<file path="config.mk">
export PLATFORM = asap7
export DESIGN_NAME = hazard_ctrl
export DESIGN_NICKNAME = d
export VERILOG_FILES = /design/src/rtl/hazard_pkg.sv /design/src/rtl/hazard_ctrl_md_seq.sv /design/src/rtl/hazard_ctrl.sv
export SDC_FILE = /design/constraint.sdc
export NUM_CORES = 1
export LEC_CHECK = 0
export ABC_AREA = 0
export BUFFER_PORTS_ARGS = -buffer_cell BUFx2_ASAP7_75t_R
export CAP_MARGIN = 20
export CELL_PAD_IN_SITES_DETAIL_PLACEMENT = 1
export CELL_PAD_IN_SITES_GLOBAL_PLACEMENT = 2
export CORE_MARGIN = 1
export CORE_UTILIZATION = 30
export CORNER = TC
export CTS_CLUSTER_SIZE = 25
export DETAILED_ROUTE_END_ITERATION = 16
export HOLD_SLACK_MARGIN = 10.0
export PLACE_DENSITY = 0.83
export SETUP_SLACK_MARGIN = 20.0
export SLEW_MARGIN = 25
export SYNTH_ARGS = -nofsm -noshare
export SYNTH_HDL_FRONTEND = slang
export SYNTH_SLANG_ARGS = --single-unit
export TNS_END_PERCENT = 5
</file>
<file path="constraint.sdc">
# times in ps, capacitances in fF
create_clock -name clk -period 390 [get_ports clk]
set_input_delay 19.5 -clock clk [delete_from_list [all_inputs] [get_ports clk]]
set_output_delay 19.5 -clock clk [all_outputs]
set_load 2 [all_outputs]
</file>
<file path="src/rtl/hazard_pkg.sv">
// Shared definitions for the pipeline hazard controller: mult/div sequencer
// state encoding, default mult/div latency, pipeline-control bundles
// (including the bubble pattern) and the load-use detect helper.
package hazard_pkg;

    // Sequencer states
    typedef enum logic {
        ST_RUN     = 1'b0,
        ST_MD_WAIT = 1'b1
    } mdState_t;

    // Default number of cycles a mult/div occupies EX
    localparam int MD_LAT_DEFAULT = 4;

    // Width of the mult/div down-counter (MD_LAT up to 15)
    localparam int MD_CNT_W = 4;

    // One bundle of pipeline write-enable / flush controls
    typedef struct packed {
        logic pcWrite;
        logic ifIdWrite;
        logic ifFlush;
        logic idFlush;
        logic exHold;
        logic mdStart;
    } hazCtrl_t;

    // Free-running pipeline: everything advances, nothing flushed
    localparam hazCtrl_t CTRL_RUN = '{pcWrite: 1'b1, ifIdWrite: 1'b1, default: 1'b0};

    // Load-use bubble: freeze PC and IF/ID, inject a NOP into ID/EX
    localparam hazCtrl_t CTRL_BUBBLE = '{idFlush: 1'b1, default: 1'b0};

    // Taken branch: keep fetching from the target, squash IF and ID
    localparam hazCtrl_t CTRL_BRANCH = '{pcWrite: 1'b1, ifIdWrite: 1'b1,
                                         ifFlush: 1'b1, idFlush: 1'b1, default: 1'b0};

    // Mult/div in flight: freeze IF/ID/EX, bubble into EX/M
    localparam hazCtrl_t CTRL_FREEZE = '{exHold: 1'b1, default: 1'b0};

    // First cycle of a mult/div: freeze and pulse the unit's start
    localparam hazCtrl_t CTRL_MD_START = '{exHold: 1'b1, mdStart: 1'b1, default: 1'b0};

    // A load in EX whose result the instruction in ID needs right now
    function automatic logic isLoadUse(
        input logic       memRead,
        input logic [4:0] wr,
        input logic [4:0] rs,
        input logic [4:0] rt,
        input logic       usesRt
    );
        return memRead && (wr != 5'd0) && ((wr == rs) || (usesRt && (wr == rt)));
    endfunction

endpackage

</file>
<file path="src/rtl/hazard_ctrl_md_seq.sv">
// Mult/div sequencer: tracks a multi-cycle operation held in EX with a
// down-counter, asserting hold until the final cycle and then release.
module md_seq
    import hazard_pkg::*;
#(
    parameter logic [MD_CNT_W-1:0] CNT_INIT = 4'd3
) (
    input  logic clk,
    input  logic rst,
    input  logic start,
    output logic busy,
    output logic hold,
    output logic releaseNow
);

    mdState_t              stateReg, stateNext;
    logic [MD_CNT_W-1:0]   cntReg, cntNext;

    // State and counter registers
    always_ff @(posedge clk) begin
        if (rst) begin
            stateReg <= ST_RUN;
            cntReg   <= '0;
        end else begin
            stateReg <= stateNext;
            cntReg   <= cntNext;
        end
    end

    // Next state: load the counter on start, count down, leave on the last cycle
    always_comb begin
        stateNext = stateReg;
        cntNext   = cntReg;
        case (stateReg)
            ST_RUN: begin
                if (start) begin
                    stateNext = ST_MD_WAIT;
                    cntNext   = CNT_INIT;
                end
            end
            ST_MD_WAIT: begin
                if (cntReg > 4'd1) begin
                    cntNext = cntReg - 4'd1;
                end else begin
                    stateNext = ST_RUN;
                    cntNext   = '0;
                end
            end
            default: begin
                stateNext = ST_RUN;
                cntNext   = '0;
            end
        endcase
    end

    // Outputs decoded from state and counter
    always_comb begin
        busy       = (stateReg == ST_MD_WAIT);
        hold       = (stateReg == ST_MD_WAIT) && (cntReg > 4'd1);
        releaseNow = (stateReg == ST_MD_WAIT) && (cntReg == 4'd1);
    end

endmodule

</file>
<file path="src/rtl/hazard_ctrl.sv">
// Pipeline hazard controller for the 5-stage core: load-use bubble, taken-
// branch flush, mult/div freeze and a saturating stall-cycle counter.
// Define HAZARD_MULDIV_EN to build mult/div sequencing; without it EX_MulDiv
// is ignored and MD_Start, MD_Busy and EX_Hold stay 0.
module hazard_ctrl
    import hazard_pkg::*;
#(
    parameter int MD_LAT  = MD_LAT_DEFAULT,
    parameter int STALL_W = 16
) (
    input  logic               clk,
    input  logic               rst,
    input  logic [4:0]         ID_Rs,
    input  logic [4:0]         ID_Rt,
    input  logic               ID_UsesRt,
    input  logic               EX_MemRead,
    input  logic [4:0]         EX_WR_out,
    input  logic               EX_BranchTaken,
    input  logic               EX_MulDiv,
    output logic               PCWrite,
    output logic               IF_IDWrite,
    output logic               IF_Flush,
    output logic               ID_Flush,
    output logic               EX_Hold,
    output logic               MD_Start,
    output logic               MD_Busy,
    output logic [STALL_W-1:0] StallCnt
);

    // Counter value loaded on start: the start cycle itself is the first stall
    localparam logic [MD_CNT_W-1:0] MD_CNT_INIT = MD_CNT_W'(MD_LAT - 1);

    logic               loadUse;
    logic               mdBusy;
    logic               mdHold;
    logic               mdRelease;
    logic               mdStartReq;
    hazCtrl_t           ctrl;
    logic [STALL_W-1:0] stallCntReg;

    assign loadUse = isLoadUse(EX_MemRead, EX_WR_out, ID_Rs, ID_Rt, ID_UsesRt);

`ifdef HAZARD_MULDIV_EN
    // A taken branch squashes the mult/div; a new start is only legal when idle
    assign mdStartReq = EX_MulDiv && !EX_BranchTaken && !mdBusy && !rst;

    md_seq #(
        .CNT_INIT   (MD_CNT_INIT)
    ) uMdSeq (
        .clk        (clk),
        .rst        (rst),
        .start      (mdStartReq),
        .busy       (mdBusy),
        .hold       (mdHold),
        .releaseNow (mdRelease)
    );
`else
    logic unusedMdCfg;

    assign mdStartReq  = 1'b0;
    assign mdBusy      = 1'b0;
    assign mdHold      = 1'b0;
    assign mdRelease   = 1'b0;
    assign unusedMdCfg = EX_MulDiv ^ (^MD_CNT_INIT);
`endif

    // Priority decode: reset, mult/div in flight, branch, mult/div start, load-use
    always_comb begin
        ctrl = CTRL_RUN;
        if (rst) begin
            ctrl = CTRL_RUN;
        end else if (mdBusy) begin
            if (mdHold) begin
                ctrl = CTRL_FREEZE;
            end else if (mdRelease) begin
                ctrl = CTRL_RUN;
            end
        end else if (EX_BranchTaken) begin
            ctrl = CTRL_BRANCH;
        end else if (mdStartReq) begin
            ctrl = CTRL_MD_START;
        end else if (loadUse) begin
            ctrl = CTRL_BUBBLE;
        end
    end

    assign PCWrite    = ctrl.pcWrite;
    assign IF_IDWrite = ctrl.ifIdWrite;
    assign IF_Flush   = ctrl.ifFlush;
    assign ID_Flush   = ctrl.idFlush;
    assign EX_Hold    = ctrl.exHold;
    assign MD_Start   = ctrl.mdStart;
    assign MD_Busy    = mdBusy && !rst;
    assign StallCnt   = stallCntReg;

    // Count every cycle the PC is frozen, sticking at all-ones
    always_ff @(posedge clk) begin
        if (rst) begin
            stallCntReg <= '0;
        end else if (!ctrl.pcWrite && (stallCntReg != '1)) begin
            stallCntReg <= stallCntReg + STALL_W'(1);
        end
    end

endmodule

</file>
## After elaboration in Yosys (flattened, before gate mapping)

Cells that the tools add are included.

| storage, ports and cells | value |
|---|---|
| bits in registers | 16 |
| input bits | 21 |
| output and inout port bits | 23 |
| logic and storage cells | 15 |

| operators by class | value |
|---|---|
| $add $sub $neg | 1 |
| eq/ne operators | 3 |
| multiplexer cells | 3 |
| reduce and logical (&&, ||, !) cells | 7 |

Operator list:

| kind | number |
|---|---|
| $mux W6 | 3 |
| $add A16 B1 Y16 const B | 1 |
| $ne A16 B16 Y1 const B | 1 |
| $eq A5 B5 Y1 | 2 |
| $reduce_bool A5 Y1 | 1 |
| $logic_and A1 B1 Y1 | 4 |
| $logic_not A1 Y1 | 1 |
| $logic_or A1 B1 Y1 | 1 |

## Depth between registers and ports, before layout

Gate-level depths: netlist of run 1.

| logic depth | value |
|---|---|
| word-level depth | 9 |
| depth in mapped cells | 8 |
| gate-level depth less buffers | 6 |

## Worst setup path before layout of run 1

No wires, ideal clock.

| path | value |
|---|---|
| path kind | flip-flop to flip-flop |
| from | reg stallCntReg[0], in the netlist StallCnt[0] |
| to | reg stallCntReg[10], in the netlist StallCnt[10] |
| library setup time | 6.8 ps |
| arrival time | 317.6 ps |
| data required time | 383.2 ps |
| slack | 65.7 ps |
| cell stages (with the launch flop) | 9 |
| buffers on the path | 2 |
| clock period less this slack | 324.3 ps |
| cell sequence | DFFHQNx1 -> OR5x1 -> BUFx6f -> OR4x2 -> OA31x2 -> NAND2x2 -> BUFx12f -> OAI21x1 -> OA211x2 |

| between the ends | value |
|---|---|
| cells in the longest elaborated chain, start to end | 2 |
| elaborated cells between the ends (all ways) | 3 |
| classes of those cells | add/sub (1); eq/ne (1); reduce/logical (1) |

RTL lines:

| what | line | text |
|---|---|---|
| from (decl) | hazard_ctrl.sv:39 | `logic [STALL_W-1:0] stallCntReg;` |
| from (signal assigned) | hazard_ctrl.sv:101 | `stallCntReg <= stallCntReg + STALL_W'(1);` |
| branches (longest 2 deep; another with $add A16 B1 Y16) | - |  |

Parallel ways; which one is timed is not known.
A chain may end at the register's enable or synchronous reset.

## Worst setup path after layout of run 1

| path | value |
|---|---|
| from | reg stallCntReg[0], in the netlist StallCnt[0] |
| to | reg stallCntReg[12], in the netlist StallCnt[12] |

Same word-level chain as after synthesis.

==> results of run 1 <==
## worst max-delay path by stage
stage / end / slack, ps / cells past startpoint
2_1_floorplan: StallCnt[10]$_SDFFE_PP0P_ / 66 / 8
3_3_place_gp: StallCnt[12]$_SDFFE_PP0P_ / 64 / 6
3_5_place_dp: StallCnt[12]$_SDFFE_PP0P_ / 59 / 6
4_1_cts: StallCnt[12]$_SDFFE_PP0P_ / 62 / 6
5_1_grt: StallCnt[12]$_SDFFE_PP0P_ / 52 / 6
6_report: StallCnt[12]$_SDFFE_PP0P_ / 62 / 6
## routing by layer
metal  vias up  part of all wire [%]  GRT usage (%)
M1         485                     -              -
M2         589                    39          9.605
M3          61                    48          10.08
M4          21                   9.3          2.490
M5           0                   4.3          2.352
M6           0                     0              0
M7           -                     0              0
## stage by stage
step | power [mW] | instances | cell area [um^2] | setup WS [ps]
after floorplan | 0.05957 | 124 | 15.37 | 65.66
after global placement | 0.06405 | 208 | 18.98 | 63.57
after detailed placement | 0.06429 | 208 | 18.98 | 59.07
after CTS | 0.08553 | 213 | 19.35 | 61.63
after global routing | 0.08747 | 213 | 19.35 | 51.55
final | 0.08490 | 213 | 19.35 | 62.31
## timing repair
item,in CTS,in global routing
setup buffers,0,0
resized for setup,0,0
hold buffers,2,0
hold endpoints to repair,3,0
## cell usage after synthesis
cell       n  area share, %
DFFHQNx1  16             31
AND2x2     5            2.9
INVx1     18            5.2
AOI211x1   1            1.1
AOI21x1    1           0.76
XNOR2x2   12             13
AND3x1     5            2.9
NOR2x1     3            1.7
AO21x1     5            2.9
OAI21x1    7            5.3
OR2x2      5            2.9
NAND2x1    1           0.57
TIELOx1    1           0.29
AND5x1     1           0.76
OR3x1      8            4.6
BUFx6f     1           0.95
BUFx2      7            3.3
NAND2x2    1           0.95
BUFx12f    1            1.7
OA21x2     5            3.3
NOR3x1     3            3.1
OA211x2    5            3.8
OA31x2     1            1.4
OR4x1      2            1.3
OR4x2      1           0.76
AND4x1     3            2.0
OR5x1      3            2.3
## cells by family after synthesis
logic type      share of synthesized area, %
xor+xnor                               12.60
flops                                  30.53
simple gates                           26.72
buf+inv                                11.16
other cells                           0.2863
compound gates                         18.70
## cell type report
class,count,area [um^2],area share (%)
Multi-Input combinational cell,78,8.865,45.82
Sequential cell,16,4.666,24.11
Timing Repair Buffer,43,3.164,16.35
Tap cell,52,1.516,7.837
Inverter,18,0.7873,4.069
Clock buffer,3,0.2187,1.130
Tie cell,3,0.1312,0.6782
## power by group through the flow
stage          Clock [mW]  Combinational, mW  Sequential (mW)
2_1_floorplan           0            0.00915           0.0504
3_3_place_gp            0             0.0136           0.0504
3_5_place_dp            0             0.0139           0.0504
4_1_cts            0.0230             0.0142           0.0483
5_1_grt            0.0244             0.0148           0.0483
6_report           0.0225             0.0141           0.0483
## worst reg2reg max path, stage delays in order, from the launching register on
cell	delay (ps)
DFFHQNx1	74
OR5x1	53
OR4x2	59
OA31x2	35
NAND2x2	40
OA21x2	38
OA21x2	21
==> impl_metrics.json, run 1 <==
{
  "yosysSeqAreaShare_pct": 30.53,
  "portBuffers": 39,
  "cts_tree": "done",
  "setup_viol": 0,
  "cts_buffers": 3,
  "layout_common_cells": "BUFx2 (44), INVx1 (18), DFFHQNx1 (16), XNOR2x2 (12), OR3x1 (8)",
  "path_cells": "OR5x1 > OR4x2 > OA31x2 > NAND2x2 > OA21x2 > OA21x2",
  "maxSlewHeadroom_pct": 75.74,
  "final_core_util_pct": 38.96,
  "fin_crit_ps": 327.7,
  "p_per_area_mw_per_mm2": 4388,
  "grt_max_degree": 19,
  "grt_pass1_vias": 1238,
  "gp_congestion": 0.5084,
  "seq_power_share_pct": 56.9,
  "rr_startpoint": "StallCnt[0]$_SDFFE_PP0P_",
  "largest_reg_flops": 16,
  "fp.dieW_um": 9.136,
  "max_freq_mhz": 3052,
  "h-tree-depth": 1,
  "clk_path_buf_depth": 2,
  "drv_cap": 0,
  "setup.worst_path.start": "StallCnt[0]$_SDFFE_PP0P_",
  "cp_slowest_stage_delay_ps": 74,
  "final.setup_skew_ps": 4.378,
  "fin_nets": 184,
  "grt_pass1_wl_um": 553,
  "drt_iter0_markers": 13,
  "internal_power_mw": 0.06458,
  "grt.overflow.total": 0,
  "wl_m4_um": 30,
  "num_vias": 1156,
  "tns_ps": 0,
  "cts.sinks": 16,
  "route.detailed.drc": 0,
  "synth_area_um2": 15.28,
  "num_antenna_cells": 0,
  "postSynthCellCount": 122,
  "min_period_over_period_pct": 84.02,
  "switching_power_mw": 0.02030,
  "root_buffer": "BUFx2",
  "dr_wl_m3_um": 153,
  "drt-total-wl_um": 322,
  "rsz0062_at_grt": "false",
  "vdd_drop_max_mv": 0.8924,
  "drive_gt1_share_pct": 50.31,
  "startpoint_type": "flop",
  "rrSetupSlack_ps": 62,
  "clock_power_share_pct": 26.5,
  "die_y_um": 9.136,
  "yosys_warnings": 1,
  "holdWs_ps": 11.34,
  "clk_latency_ps": 44,
  "ys_seq_elements": 16,
  "ios": 44,
  "status": "completed",
  "crit_family": "simple AND/OR/NAND/NOR gates",
  "hold_path.startpoint": "rst",
  "total_leakage_power_nw": 17.31,
  "coreArea_um2": 49.66,
  "critPathSlowestCell": "DFFHQNx1",
  "crit_buf_inv": 0,
  "layout_commonest_cell": "BUFx2",
  "num_rows": 26,
  "ant_nets": 0,
  "hp-class": "input port to flop",
  "hold_viol": 0,
  "syn_avg_cell_area_um2": 0.1252,
  "arrival_ps": 362,
  "whs_path_depth": 3,
  "wl_per_cell_um": 1.512,
  "synth_cell_types": 27,
  "cpMostUsedCell": "OA21x2",
  "clkTransAtPathRegs_ps": 28,
  "viasPerCell": 5.427,
  "grt_usage_pct": 5.034,
  "slew_violations": 0,
  "dr.pass1.iters": 3,
  "crit_required_ps": 424,
  "endpoint_kind": "flop",
  "n_fill_cell": 338,
  "worstMarginPinSlew_ps": 77.63,
  "crit_type": "flop to flop",
  "wl_m2_um": 124,
  "cp_max_fo": 18,
  "combPwrFrac_pct": 16.6,
  "r2r-end": "StallCnt[12]$_SDFFE_PP0P_",
  "start_util_pct": 30.77,
  "die_area_um2": 83.47,
  "power_switching_share_pct": 23.91,
  "hold_path_end": "StallCnt[7]$_SDFFE_PP0P_",
  "hpwl_um": 273,
  "area_growth_pct": 26.62,
  "ff2ff_path_depth": 6
}
Power figures use the tool's default switching activity.
==> run 2, diff against run 1 <==
==> constraint.sdc (replaced) <==
# times in ps, capacitances in fF
create_clock -name clk -period 306 [get_ports clk]
set_input_delay 15.3 -clock clk [delete_from_list [all_inputs] [get_ports clk]]
set_output_delay 15.3 -clock clk [all_outputs]
set_load 2 [all_outputs]
==> run 2 against run 1 <==
  * Utilization is 2.7 points higher
  * Power is 29% higher
  * Sequential power is 27% higher
  * Wire length is 8.1% higher
  * Cell count is 7.0% higher
  * Die area stayed put
  * Critical path type unchanged
  * Critical endpoint is now StallCnt[4]$_SDFFE_PP0P_
==> impl_metrics.json, run 2 (synthesis gave the netlist of run 1 again) <==
{
  "status": "completed",
  "min_period_over_period_pct": 95.18,
  "cts.sinks": 16,
  "slew_violations": 0,
  "hpwl_um": 288.7,
  "fp.dieW_um": 9.136,
  "setup.worst_path.start": "StallCnt[4]$_SDFFE_PP0P_",
  "coreArea_um2": 49.66,
  "drv_cap": 0,
  "vdd_drop_max_mv": 1.078,
  "num_vias": 1256,
  "layout_common_cells": "BUFx2 (45), INVx1 (18), DFFHQNx1 (16), BUFx3 (14), XNOR2x2 (12)",
  "h-tree-depth": 1,
  "cts_tree": "done",
  "fin_crit_ps": 291.2,
  "dr_wl_m3_um": 171,
  "die_area_um2": 83.47,
  "hp-class": "input port to flop",
  "p_per_area_mw_per_mm2": 5297,
  "rsz0062_at_grt": "true",
  "grt_pass1_vias": 1322,
  "drive_gt1_share_pct": 53.98,
  "ios": 44,
  "place_area_um2": 19.86,
  "layout_commonest_cell": "BUFx2",
  "crit_type": "flop to flop",
  "root_buffer": "BUFx2",
  "area_growth_pct": 35.49,
  "final.setup_skew_ps": 3.486,
  "largest_reg_flops": 16,
  "wl_m2_um": 123,
  "cp_slowest_stage_delay_ps": 58,
  "cp_max_fo": 6,
  "endpoint_kind": "flop",
  "maxSlewHeadroom_pct": 80.46,
  "hold_viol": 0,
  "gp_congestion": 0.5193,
  "drt_iter0_markers": 5,
  "viasPerCell": 5.509,
  "die_y_um": 9.136,
  "wl_per_cell_um": 1.526,
  "total_leakage_power_nw": 20.35,
  "hold_path.startpoint": "rst",
  "crit_required_ps": 349,
  "multiInputGateArea_um2": 8.952,
  "portBuffers": 39,
  "startpoint_type": "flop",
  "grt_max_degree": 14,
  "drt-total-wl_um": 348,
  "power.total_mw": 0.1097,
  "clk_latency_ps": 44,
  "arrival_ps": 334,
  "path_cells": "OR5x1 > OR4x2 > OA31x2 > NAND2x2 > BUFx3 > OAI21x1 > OA211x2",
  "dr.pass1.iters": 2,
  "num_antenna_cells": 0,
  "clkTransAtPathRegs_ps": 28,
  "regArea_um2": 4.666,
  "grt_pass1_wl_um": 580,
  "cts_buffers": 3,
  "setup_viol": 0,
  "clk_path_buf_depth": 2,
  "critPathSlowestCell": "DFFHQNx1",
  "num_rows": 26,
  "rr_startpoint": "StallCnt[4]$_SDFFE_PP0P_",
  "grt.overflow.total": 0,
  "max_freq_mhz": 3434,
  "fin_nets": 199,
  "design_area_um2": 20.70,
  "ant_nets": 0,
  "worstMarginPinSlew_ps": 62.54,
  "grt_usage_pct": 5.269,
  "n_fill_cell": 331,
  "start_util_pct": 30.77,
  "tns_ps": 0,
  "wl_m4_um": 39,
  "route.detailed.drc": 0
}
[run 2: cell types whose count changed in the layout (fill, tap and decap cells not counted), sizes merged]
cell / before / now
BUF: 46 / 60
NAND2: 2 / 3
[run 2: final cells by class]
cell class / count / area share [%]
multi-input combinational: 79 / 43.24
sequential: 16 / 22.54
timing repair buffer: 57 / 21.41
tap: 52 / 7.324
inverter: 18 / 3.803
clock buffer: 3 / 1.056
tie: 3 / 0.6338
[run 2: path summary, 6_finish.rpt]
| kind | to | slack, ps | cells past startpoint |
|---|---|---|---|
| min reg2reg | StallCnt[15]$_SDFFE_PP0P_ | 55 | 1 |
| max reg2reg | StallCnt[4]$_SDFFE_PP0P_ | 15 | 7 |
| max | StallCnt[4]$_SDFFE_PP0P_ | 15 | 7 |
| min | StallCnt[1]$_SDFFE_PP0P_ | 22 | 4 |
[run 2: per-layer routing]
metal  part of all wire (%)  GRT usage [%]
M7                        0              0
M6                        0              0
M4                       11          2.969
M3                       49          11.18
M5                      4.0          1.902
M2                       35          9.473
[run 2: where the power goes]
| group | internal [mW] | leakage, nW | total, mW | switching [mW] |
|---|---|---|---|---|
| combinational | 0.0110 | 16.7 | 0.0186 | 0.00758 |
| sequential | 0.0615 | 3.50 | 0.0615 | 0.0000184 |
| clock | 0.0102 | 0.205 | 0.0296 | 0.0193 |
| total | 0.0827 | 20.4 | 0.110 | 0.0269 |
[run 2: what timing repair did]
action                                  CTS  global route
resized for setup                         0             1
setup buffers                             3             0
hold endpoints to repair                  4             0
gates cloned                              1             0
pin swaps                                 1             0
hold buffers                              3             0
endpoints found under the setup margin    8            12
[run 2: worst max-delay path, delay by kind of cell (launching register included)]
kind | cells | cell delay (ps)
compound gates | 3 | 78
buf+inv | 1 | 26
flops | 1 | 58
simple gates | 3 | 128
[run 2: per-stage QoR]
stage / hold slack, ps / worst slack (ps) / instances / utilization [%]
6_report: 22.35 / 14.75 / 228 / 41.69
5_1_grt: 23.77 / 6.266 / 228 / 41.69
4_1_cts: 21.91 / 15.14 / 228 / 41.57
3_5_place_dp: 41.71 / 1.980 / 218 / 39.99
3_3_place_gp: 40.66 / 5.937 / 218 / 39.99
2_1_floorplan: 36.20 / -18.34 / 124 / -
==> run 3, diff against run 2 <==
--- a/config.mk
+++ b/config.mk
@@ -13,6 +13,7 @@
 export CORE_MARGIN = 1
 export CORE_UTILIZATION = 30
 export CORNER = TC
+export CTS_BUF_LIST = BUFx16f_ASAP7_75t_R
 export CTS_CLUSTER_SIZE = 25
 export DETAILED_ROUTE_END_ITERATION = 16
 export HOLD_SLACK_MARGIN = 10.0
==> run 3 against run 2 <==
  * Cell count is 1.3% lower
  * Fmax is 0.21% higher
  * Count of clock-buffer cells in the layout did not move
  * Hold slack worse by 3.4 ps
  * Non-clock buffer count fell by 2
  * Setup slack improved by 0.62 ps
  * Wire length decreased by 0.29%
  * First-iteration DRC count grew to 3.6 times the previous value
==> impl_metrics.json, run 3 (synthesis gave the netlist of run 1 again) <==
{
  "status": "completed",
  "num_vias": 1244,
  "place_area_um2": 19.86,
  "coreArea_um2": 49.66,
  "h-tree-depth": 1,
  "grt_pass1_vias": 1361,
  "switching_power_mw": 0.03252,
  "die_area_um2": 83.47,
  "fin_nets": 196,
  "fin_crit_ps": 290.6,
  "grt.overflow.total": 0,
  "ant_nets": 0,
  "drt-total-wl_um": 347,
  "worstMarginPinSlew_ps": 51.75,
  "layout_common_cells": "BUFx2 (40), INVx1 (18), DFFHQNx1 (16), BUFx3 (14), XNOR2x2 (12)",
  "grt_usage_pct": 5.362,
  "whs_path_depth": 3,
  "root_buffer": "BUFx16f",
  "ff2ff_path_depth": 7,
  "clock_power_share_pct": 53.4,
  "r2r-end": "StallCnt[9]$_SDFFE_PP0P_",
  "clk_path_buf_depth": 2,
  "num_antenna_cells": 0,
  "ios": 44,
  "cts_buffers": 3,
  "internal_power_mw": 0.1414,
  "setup_viol": 0,
  "hpwl_um": 288.7,
  "total_leakage_power_nw": 21.49,
  "vdd_drop_max_mv": 2.095,
  "drive_gt1_share_pct": 53.76,
  "drv_cap": 0,
  "cts_tree": "done",
  "drt_iter0_markers": 18,
  "slew_violations": 0,
  "seq_power_share_pct": 36.2,
  "maxSlewHeadroom_pct": 83.83,
  "die_y_um": 9.136,
  "hold_path_end": "StallCnt[15]$_SDFFE_PP0P_",
  "layout_commonest_cell": "BUFx2",
  "gp_congestion": 0.5193,
  "crit_type": "flop to flop",
  "viasPerCell": 5.529,
  "route.detailed.drc": 0,
  "rsz0062_at_grt": "true",
  "cts-resized-gates": 0,
  "rrSetupSlack_ps": 15,
  "startpoint_type": "flop",
  "dr.pass1.iters": 3,
  "cp_max_fo": 7,
  "design_area_um2": 21.21,
  "rr_startpoint": "StallCnt[4]$_SDFFE_PP0P_",
  "grt_max_degree": 14,
  "final.setup_skew_ps": 1.344,
  "endpoint_kind": "flop",
  "clk_latency_ps": 36,
  "combPwrFrac_pct": 10.4,
  "portBuffers": 39,
  "wl_per_cell_um": 1.542,
  "clkTransAtPathRegs_ps": 9,
  "num_rows": 26,
  "p_per_area_mw_per_mm2": 8199,
  "fp.dieW_um": 9.136,
  "power_switching_share_pct": 18.70,
  "arrival_ps": 313,
  "crit_required_ps": 328,
  "power.total_mw": 0.1739,
  "hold_viol": 0,
  "grt_pass1_wl_um": 588,
  "hp-class": "input port to flop",
  "max_freq_mhz": 3441,
  "cts.sinks": 16,
  "largest_reg_flops": 16,
  "start_util_pct": 30.77,
  "area_growth_pct": 38.83,
  "hold_path.startpoint": "rst",
  "min_period_over_period_pct": 94.98
}
-- run 3: cell types whose count changed in the layout (fill, tap and decap cells not counted), sizes merged --
cell	delta
NAND2	-1
BUF	-2
-- run 3: cell type report --
class | instances | area (um^2)
Fill cell | 330 | 28.45
Sequential cell | 16 | 4.666
Multi-Input combinational cell | 78 | 8.865
Tap cell | 52 | 1.516
Clock buffer | 3 | 0.9623
Tie cell | 3 | 0.1312
Inverter | 18 | 0.7873
Timing Repair Buffer | 55 | 4.287
-- run 3: worst max-delay path, cell delays in order (launching register included) --
cell and delay [ps]:
DFFHQNx1 52, OR5x1 53, OR4x2 51, OA31x2 32, NAND2x2 22, BUFx6f 25
OR3x1 17, AND3x1 24
-- run 3: stage by stage --
step           instances  hold WS, ps  TNS [ps]  util (%)  setup slack (ps)
5_1_grt              225        20.32         0     42.72             7.289
2_1_floorplan        124        36.20    -115.4         -            -18.34
3_5_place_dp         218        41.71         0     39.99             1.980
6_report             225        18.99         0     42.72             15.37
3_3_place_gp         218        40.66         0     39.99             5.937
4_1_cts              225        18.81         0     42.72             16.82
-- run 3: worst max path at each step --
stage	startpoint	to	slack (ps)
after floorplan	StallCnt[0]$_SDFFE_PP0P_	StallCnt[10]$_SDFFE_PP0P_	-18
after global placement	StallCnt[4]$_SDFFE_PP0P_	StallCnt[11]$_SDFFE_PP0P_	6
after detailed placement	StallCnt[4]$_SDFFE_PP0P_	StallCnt[11]$_SDFFE_PP0P_	2
after CTS	StallCnt[3]$_SDFFE_PP0P_	StallCnt[6]$_SDFFE_PP0P_	17
after global routing	StallCnt[4]$_SDFFE_PP0P_	StallCnt[6]$_SDFFE_PP0P_	7
final	StallCnt[4]$_SDFFE_PP0P_	StallCnt[9]$_SDFFE_PP0P_	15
-- run 3: repair_timing --
action                                  in CTS  in global routing
setup buffers                                3                  0
endpoints found under the setup margin       7                 11
pin swaps                                    2                  4
hold buffers                                 1                  0
endpoints found under the hold margin        3                  0
-- run 3: metal layers --
metal,vias up,wire [um],track usage [%]
M1,509,-,-
M2,648,115,9.130
M3,66,176,11.44
M4,21,41,3.400
M5,0,14,2.052
M6,0,0,0
M7,-,0,0
-- run 3: power by group through the flow --
stage	Sequential, mW	Combinational (mW)	Clock (mW)
after floorplan	0.0643	0.0117	0
after global placement	0.0642	0.0175	0
after detailed placement	0.0642	0.0177	0
after CTS	0.0630	0.0181	0.0934
after global routing	0.0629	0.0188	0.0964
final	0.0630	0.0180	0.0930
